--- config.mk ---
export PLATFORM = asap7
export DESIGN_NAME = supernova_dcache_arbiter
export DESIGN_NICKNAME = d
export VERILOG_FILES = /design/src/rtl/supernova_dcache_arbiter.sv
export SDC_FILE = /design/constraint.sdc
export NUM_CORES = 1
export LEC_CHECK = 0
export BUFFER_PORTS_ARGS = -buffer_cell BUFx2_ASAP7_75t_R
export CORE_MARGIN = 2.5
export CORE_UTILIZATION = 45
export CORNER = BC
export CTS_CLUSTER_DIAMETER = 20
export DETAILED_ROUTE_END_ITERATION = 10
export GPL_TIMING_DRIVEN = 0
export PLACE_DENSITY = 0.82
export SLEW_MARGIN = 20
export SYNTH_ARGS = -nofsm -noshare
export SYNTH_HDL_FRONTEND = slang
export SYNTH_SLANG_ARGS = --single-unit
--- constraint.sdc ---
# times in ps, capacitances in fF
create_clock -name clk -period 301 [get_ports clk]
set_input_delay 45.15 -clock clk [delete_from_list [all_inputs] [get_ports clk]]
set_output_delay 45.15 -clock clk [all_outputs]
set_load 2 [all_outputs]
--- src/rtl/supernova_dcache_arbiter.sv ---
// Round-robin arbiter granting one requester at a time a single D-Cache access.
// Optional ack-wait timeout compiled in with `define SUPERNOVA_DCACHE_ARB_TIMEOUT_EN.

package stu_pkg;
  parameter int unsigned XLEN           = 64;
  parameter int unsigned PHYS_ADDR_SIZE = 56;
endpackage

module supernova_dcache_arbiter #(
  parameter int unsigned N_REQ          = 3,
  parameter int unsigned TIMEOUT_CYCLES = 255
) (
  input  logic                                           clk,
  input  logic                                           rst_n,
  input  logic                                           flush_in,
  input  logic [N_REQ-1:0]                               req_valid_in,
  input  logic [N_REQ-1:0]                               req_we_in,
  input  logic [N_REQ-1:0][stu_pkg::PHYS_ADDR_SIZE-1:0]  req_addr_in,
  input  logic [N_REQ-1:0][stu_pkg::XLEN-1:0]            req_wdata_in,
  input  logic [N_REQ-1:0][7:0]                          req_wstrb_in,
  output logic [N_REQ-1:0]                               req_ack_out,
  output logic [N_REQ-1:0]                               req_err_out,
  output logic [stu_pkg::XLEN-1:0]                       req_rdata_out,
  output logic                                           dcache_req_out,
  output logic                                           dcache_we_out,
  output logic [stu_pkg::PHYS_ADDR_SIZE-1:0]             dcache_addr_pa_out,
  output logic [stu_pkg::XLEN-1:0]                       dcache_wdata_out,
  output logic [7:0]                                     dcache_wstrb_out,
  input  logic [stu_pkg::XLEN-1:0]                       dcache_rdata_in,
  input  logic                                           dcache_ack_in,
  output logic                                           busy_out,
  output logic [((N_REQ > 1) ? $clog2(N_REQ) : 1)-1:0]   grant_idx_out
);

  localparam int unsigned IDX_W = (N_REQ > 1) ? $clog2(N_REQ) : 1;

  typedef enum logic {IDLE, BUSY} state_t;

  state_t                            state_q, state_d;
  logic [IDX_W-1:0]                  rr_q;
  logic [IDX_W-1:0]                  owner_q;
  logic [IDX_W-1:0]                  owner_next;
  logic [IDX_W-1:0]                  win_idx;
  logic [IDX_W-1:0]                  cand_idx;
  logic                              win_found;
  logic                              we_q;
  logic [stu_pkg::PHYS_ADDR_SIZE-1:0] addr_q;
  logic [stu_pkg::XLEN-1:0]          wdata_q;
  logic [7:0]                        wstrb_q;
  logic                              squash_q;
  logic                              squash_eff;
  logic                              grant;
  logic                              timeout_hit;
  logic                              complete;

  // Round-robin search starting at rr_q; first valid requester wins.
  always_comb begin
    win_found = 1'b0;
    win_idx   = '0;
    cand_idx  = '0;
    for (int unsigned i = 0; i < N_REQ; i++) begin
      cand_idx = IDX_W'((32'(rr_q) + i) % N_REQ);
      if (!win_found && req_valid_in[cand_idx]) begin
        win_found = 1'b1;
        win_idx   = cand_idx;
      end
    end
  end

  assign grant      = (state_q == IDLE) && win_found && !flush_in;
  assign owner_next = (owner_q == IDX_W'(N_REQ - 1)) ? '0 : owner_q + 1'b1;
  // A flush arriving in the same cycle as the ack still squashes a load.
  assign squash_eff = squash_q || ((state_q == BUSY) && flush_in && !we_q);

`ifdef SUPERNOVA_DCACHE_ARB_TIMEOUT_EN
  localparam int unsigned CNT_W = $clog2(TIMEOUT_CYCLES + 1);

  logic [CNT_W-1:0] tmo_cnt_q;

  always_ff @(posedge clk) begin
    if (!rst_n) begin
      tmo_cnt_q <= '0;
    end else if (state_q == IDLE) begin
      tmo_cnt_q <= '0;
    end else if (!dcache_ack_in) begin
      tmo_cnt_q <= tmo_cnt_q + 1'b1;
    end
  end

  // Counter reads 0 on the first BUSY cycle, so the limit hits on cycle TIMEOUT_CYCLES.
  assign timeout_hit = (state_q == BUSY) && !dcache_ack_in &&
                       ((32'(tmo_cnt_q) + 32'd1) >= TIMEOUT_CYCLES);
`else
  assign timeout_hit = 1'b0;
`endif

  assign complete = (state_q == BUSY) && (dcache_ack_in || timeout_hit);

  always_ff @(posedge clk) begin
    if (!rst_n) begin
      state_q <= IDLE;
    end else begin
      state_q <= state_d;
    end
  end

  always_comb begin
    state_d = state_q;
    unique case (state_q)
      IDLE:    if (grant)    state_d = BUSY;
      BUSY:    if (complete) state_d = IDLE;
      default: state_d = IDLE;
    endcase
  end

  always_comb begin
    req_ack_out   = '0;
    req_err_out   = '0;
    req_rdata_out = '0;
    if ((state_q == BUSY) && dcache_ack_in && !squash_eff) begin
      req_ack_out[owner_q] = 1'b1;
      req_rdata_out        = dcache_rdata_in;
    end
    if (timeout_hit && !squash_eff) begin
      req_err_out[owner_q] = 1'b1;
    end
  end

  always_ff @(posedge clk) begin
    if (!rst_n) begin
      rr_q     <= '0;
      owner_q  <= '0;
      we_q     <= 1'b0;
      addr_q   <= '0;
      wdata_q  <= '0;
      wstrb_q  <= '0;
      squash_q <= 1'b0;
    end else begin
      if (state_q == IDLE) begin
        squash_q <= 1'b0;
        if (grant) begin
          owner_q <= win_idx;
          we_q    <= req_we_in[win_idx];
          addr_q  <= req_addr_in[win_idx];
          wdata_q <= req_wdata_in[win_idx];
          wstrb_q <= req_wstrb_in[win_idx];
        end
      end else if (complete) begin
        rr_q     <= owner_next;
        squash_q <= 1'b0;
      end else if (flush_in && !we_q) begin
        squash_q <= 1'b1;
      end
    end
  end

  assign dcache_req_out     = (state_q == BUSY);
  assign busy_out           = (state_q == BUSY);
  assign dcache_we_out      = we_q;
  assign dcache_addr_pa_out = addr_q;
  assign dcache_wdata_out   = wdata_q;
  assign dcache_wstrb_out   = wstrb_q;
  assign grant_idx_out      = owner_q;

  a_ack_onehot : assert property (@(posedge clk) disable iff (!rst_n)
    $onehot0({req_ack_out, req_err_out}));
  a_rdata_zero : assert property (@(posedge clk) disable iff (!rst_n)
    (req_ack_out == '0) |-> (req_rdata_out == '0));

endmodule

Word-level counts from Yosys, hierarchy flattened
Cells that the tools add are included. Widths: inputs -> output; s select.

Magnitude comparators: 6. Eq/ne operators: 1. Reduce and logical (&&, ||, !) cells: 19. Add/subtract/negate cells: 3. Multiplexer cells: 28. Bitwise gates (word level): 2. Divide/modulo/power cells: 3.

Operator list (count): $bmux 64 s2 (1); $mux 64 (2); $bmux 56 s2 (1); $mod 32x2->32 const B (2); $mux 56 (1); $mod 2x2->32 const B (1); $bmux 8 s2 (1); $lt 2x3->1 const B (5); $logic_and 1x1->1 (10); $mux 1 (10); $bmux 1 s2 (4); $mux 2 (4); $mux 8 (1); $logic_not 1->1 (5); $reduce_and 2->1 (2); $add 2x1->3 const B (1); $add 2x2->3 const B (1); $mux 3 (1); $reduce_or 3->1 (1); $add 2x1->2 const B (1); $demux 1 s2 (1); $eq 2x2->1 const B (1); $ge 2x1->1 const B (1); $not 1->1 (2); 2 further kinds (2).

Register bits after elaboration: 135. Input port bits: 458. Output and inout port bits: 203. Logic and storage cells: 70.

Logic depth before layout (Yosys ltp)
Word-level depth: 14. Mapped depth: 7.

Least setup slack after synthesis
OpenSTA, ideal clock, no wires.

Path kind: reg2out. Start: register state_q (netlist: busy_out). End: output port req_rdata_out[33] (netlist bit). Stages on the path, launching flop included: 7. Path buffers: 2. Path slack: 89.8 ps. Arrival: 166.1 ps. Cells stage by stage: DFFHQNx1 -> INVx2 -> AND2x2 -> AND3x1 -> BUFx2 -> BUFx2 -> AND2x2.

Longest elaborated chain between the ends: 6.

RTL lines: start: declaration (RTL line 39) `state_t state_q, state_d;`; start signal: assignment (RTL line 103) `state_q <= state_d;`; $logic_and 1x1->1 (2 in series) (RTL line 73) `assign squash_eff = squash_q || ((state_q == BUSY) && flush_in && !we_q);`; $logic_or 1x1->1 (RTL line 73); $logic_not 1->1; $logic_and 1x1->1 * (RTL line 120) `if ((state_q == BUSY) && dcache_ack_in && !squash_eff) begin`; $mux 64 * (RTL line 120); end: declaration (RTL line 23) `output logic [stu_pkg::XLEN-1:0] req_rdata_out,`.

Mark *: on every way between the ends. The rest lies on a longest branch, timed or not.

Worst setup path in the final report
Start: register state_q (netlist: busy_out). End: output port req_rdata_out[49] (netlist bit).

The elaborated chain is that of the path after synthesis.

==> impl_metrics.csv <==
group,metric,value,unit
synthesis,synth_top_area_share,28.3,%
setup_path,critPathKind,"flip-flop to output pin",
placed_design,portBuffers,656,
synthesis,synthCells,1247,
synthesis,synth_area_per_cell,0.112,um^2
setup_path,worstSetupEndpointType,"output pin",
cells_and_area,regArea,39.4,um^2
clock_network,clk_pin_slew,12,ps
timing,rsz0062_at_grt,"false",
global_routing,grt_usage,14.6,%
setup_path,r2r_end,"dcache_wdata_out[44]",
setup_path,ff2ff_setup_slack,72,ps
clock_network,cts_tree,"done",
global_routing,grt_max_degree,17,
placed_design,dp_hpwl,5.61,mm
synthesis,yosysWarnings,1,
timing,maxSlewViolCount,0,
pwr,power.leakage,0.131,uW
routing,via_per_inst,7.21,
synthesis,yosysSeqAreaShare,28.3,%
setup_path,required,256,ps
cells_and_area,nFillCells,1780,
routing,routed_wl,6.51,mm
clock_network,cts.sinks,135,
setup_path,worstReg2RegStart,"rr_q[0]",
timing,hold_viol_final,0,
min_path,hp-class,"primary input to flip-flop",
synthesis,syn_area,139,um^2
timing,max_freq,3.46,GHz
timing,final.setup.tns,0,ps
timing,fin_skew,3.32,ps
placed_design,placed_cell_area,191,um^2
die,dieWidth,22.6,um
cells_and_area,fin_util,65.3,%
outcome,status,"finished, final reports clean",
pwr,power_density,12600,nW/um^2
cells_and_area,nets,2384,
min_path,hold_path_end,"squash_q",
die,num_rows,64,
min_path,hold_start,"flush_in",
clock_network,clockBufferDepth,2,
die,die-area,510,um^2
global_routing,grt_pass1_wl,8.90,mm
setup_path,cp-start-kind,"flip-flop",
cells_and_area,n_antenna_cell,0,
run,drv_cap,0,
min_path,hold_path_depth,3,
timing,period_share,96.1,%
global_routing,grt_pass1_vias,13790,
synthesis,synth.distinct_cells,24,
cells_and_area,multi_input_area,84.2,um^2
routing,num_vias,14897,
synthesis,synth_area_leaders,"DFFHQNx1 28%, AND2x2 16%, OA21x2 9.8%",
synthesis,synth-seq-cells,135,
timing,setup_viol,0,
die,initial_core_util,46.0,%
placed_design,place.gp.congestion,0.661,
die,die_y,22.6,um
setup_path,r2r_cells,7,
cells_and_area,syn_to_final_growth,41.8,%
die,core_area,302,um^2
clock_network,cts_buffers,17,
routing,drc,0,
routing,postRouteAntennaNets,0,
global_routing,grt-ovfl-total,0,
cells_and_area,final_layout_size_suffix_gt1_share,62.1,%
setup_path,worstPathArrival,244,ps
die,io_pins,661,
timing,tightest_slew,58.4,ps
routing,wl_per_cell,3.15,um
pwr,vdd_ir_drop_max,4130,uV
clock_network,insertion_delay,62,ps
cells_and_area,final_area,197,um^2
routing,drt_iter0_drc,251,
clock_network,cts_root_buffer,"BUFx4",
synthesis,yosysTopAreaCell,"DFFHQNx1",
routing,drtPass1Iterations,4,
timing,slew_headroom,81.8,%
setup_path,path_max_fanout,10,
clock_network,cts_max_level,4,
timing,finalCriticalPeriod,289,ps
pwr,finalPower,2490,uW
## where the power goes
group	switching (uW)	internal [uW]	leakage, uW	total (uW)
clock	321	490	0.00550	811
combinational	404	441	0.104	844
sequential	54.2	784	0.0219	839
## metal layers
layer | up-vias | track usage [%] | wire length, um | share of wire, %
M6 | 0 | 0 | 5 | 0.077
M1 | 5530 | - | - | -
M5 | 6 | 10.5 | 835 | 13
M4 | 424 | 14.0 | 1530 | 23
M3 | 1568 | 22.8 | 2290 | 35
M2 | 7369 | 26.3 | 1850 | 28
M7 | - | 0 | 0 | 0
## critical path: stages, from the launching register on
cell,delay [ps]
DFFHQNx1,41
INVx2,9
AND2x2,21
AND3x2,29
BUFx4f,21
BUFx3,22
AND2x2,19
BUFx2,16
## timing repair
| item | in CTS | in global routing |
|---|---|---|
| gates resized for setup | 5 | 1 |
| hold buffers | 0 | 0 |
| setup buffers | 1 | 1 |
| endpoints found under the setup margin | 30 | 30 |
## final cells by class
type                            count  area share, %
Multi-Input combinational cell    861           42.6
Timing Repair Buffer              658           24.3
Sequential cell                   135           19.9
Buffer                            116           4.99
Inverter                          134           2.98
Clock buffer                       22           2.50
Tap cell                          128           1.89
Clock inverter                      9          0.658
Tie cell                            3         0.0665
## how the worst max path moves through the flow
stage          cells past startpoint           from           endpoint
2_1_floorplan                      6       busy_out  req_rdata_out[33]
5_1_grt                            7       busy_out  req_rdata_out[51]
3_5_place_dp                       7  dcache_ack_in  req_rdata_out[51]
3_3_place_gp                       7  dcache_ack_in  req_rdata_out[51]
4_1_cts                            7       busy_out  req_rdata_out[51]
6_report                           7       busy_out  req_rdata_out[49]
## cells by family (layout without fill, tap and decap cells)
logic type / Yosys count / after routing / synth area share (%)
AND/OR/NAND/NOR: 461 / 461 / 29.1
flip-flops: 135 / 135 / 28.3
buffers and inverters: 250 / 939 / 11.2
other: 1 / 3 / 0.0314
AO/OA/AOI/OAI: 400 / 400 / 31.4
## through the flow
| stage | setup WS (ps) | hold slack (ps) | instances |
|---|---|---|---|
| after floorplan | 89.8 | 34.4 | 1249 |
| after CTS | 0.216 | 0.997 | 2065 |
| after global placement | 47.8 | 35.1 | 2033 |
| final | 11.8 | 3.13 | 2066 |
| after global routing | 3.47 | 1.64 | 2066 |
| after detailed placement | 47.6 | 36.0 | 2033 |
## state kept, by name (all words and copies together) (netlist names)
register	cells
dcache_wdata_out	64
dcache_wstrb_out	8
grant_idx_out	2
rr_q	2
squash_q	1
dcache_addr_pa_out	56
busy_out	1
dcache_we_out	1
## cell usage after synthesis (all sizes together)
| library cell | number |
|---|---|
| AND2 | 261 |
| AO21 | 120 |
| AO221 | 1 |
| OA211 | 2 |
| INV | 134 |
| AOI21 | 2 |
| AND3 | 62 |
| BUF | 116 |
| OA21 | 133 |
| AOI221 | 1 |
| NOR3 | 2 |
| AO32 | 64 |
| OR3 | 1 |
| OAI21 | 1 |
| AO211 | 1 |
| TIELO | 1 |
| OAI22 | 74 |
| DFFHQN | 135 |
| AOI211 | 1 |
| NAND2 | 132 |
| NOR2 | 3 |
## cell usage in the layout (no fill, tap or decap), drive strengths merged
master	instances
AOI221	1
OA21	133
BUF	796
AOI21	2
AO211	1
CKINVDC	2
AO21	120
AO221	1
INV	141
AOI211	1
OR3	1
AND3	62
TIELO	3
AO32	64
OAI21	1
NOR2	3
OAI22	74
NOR3	2
OA211	2
NAND2	132
AND2	261
DFFHQN	135
Power figures use the tool's default switching activity.
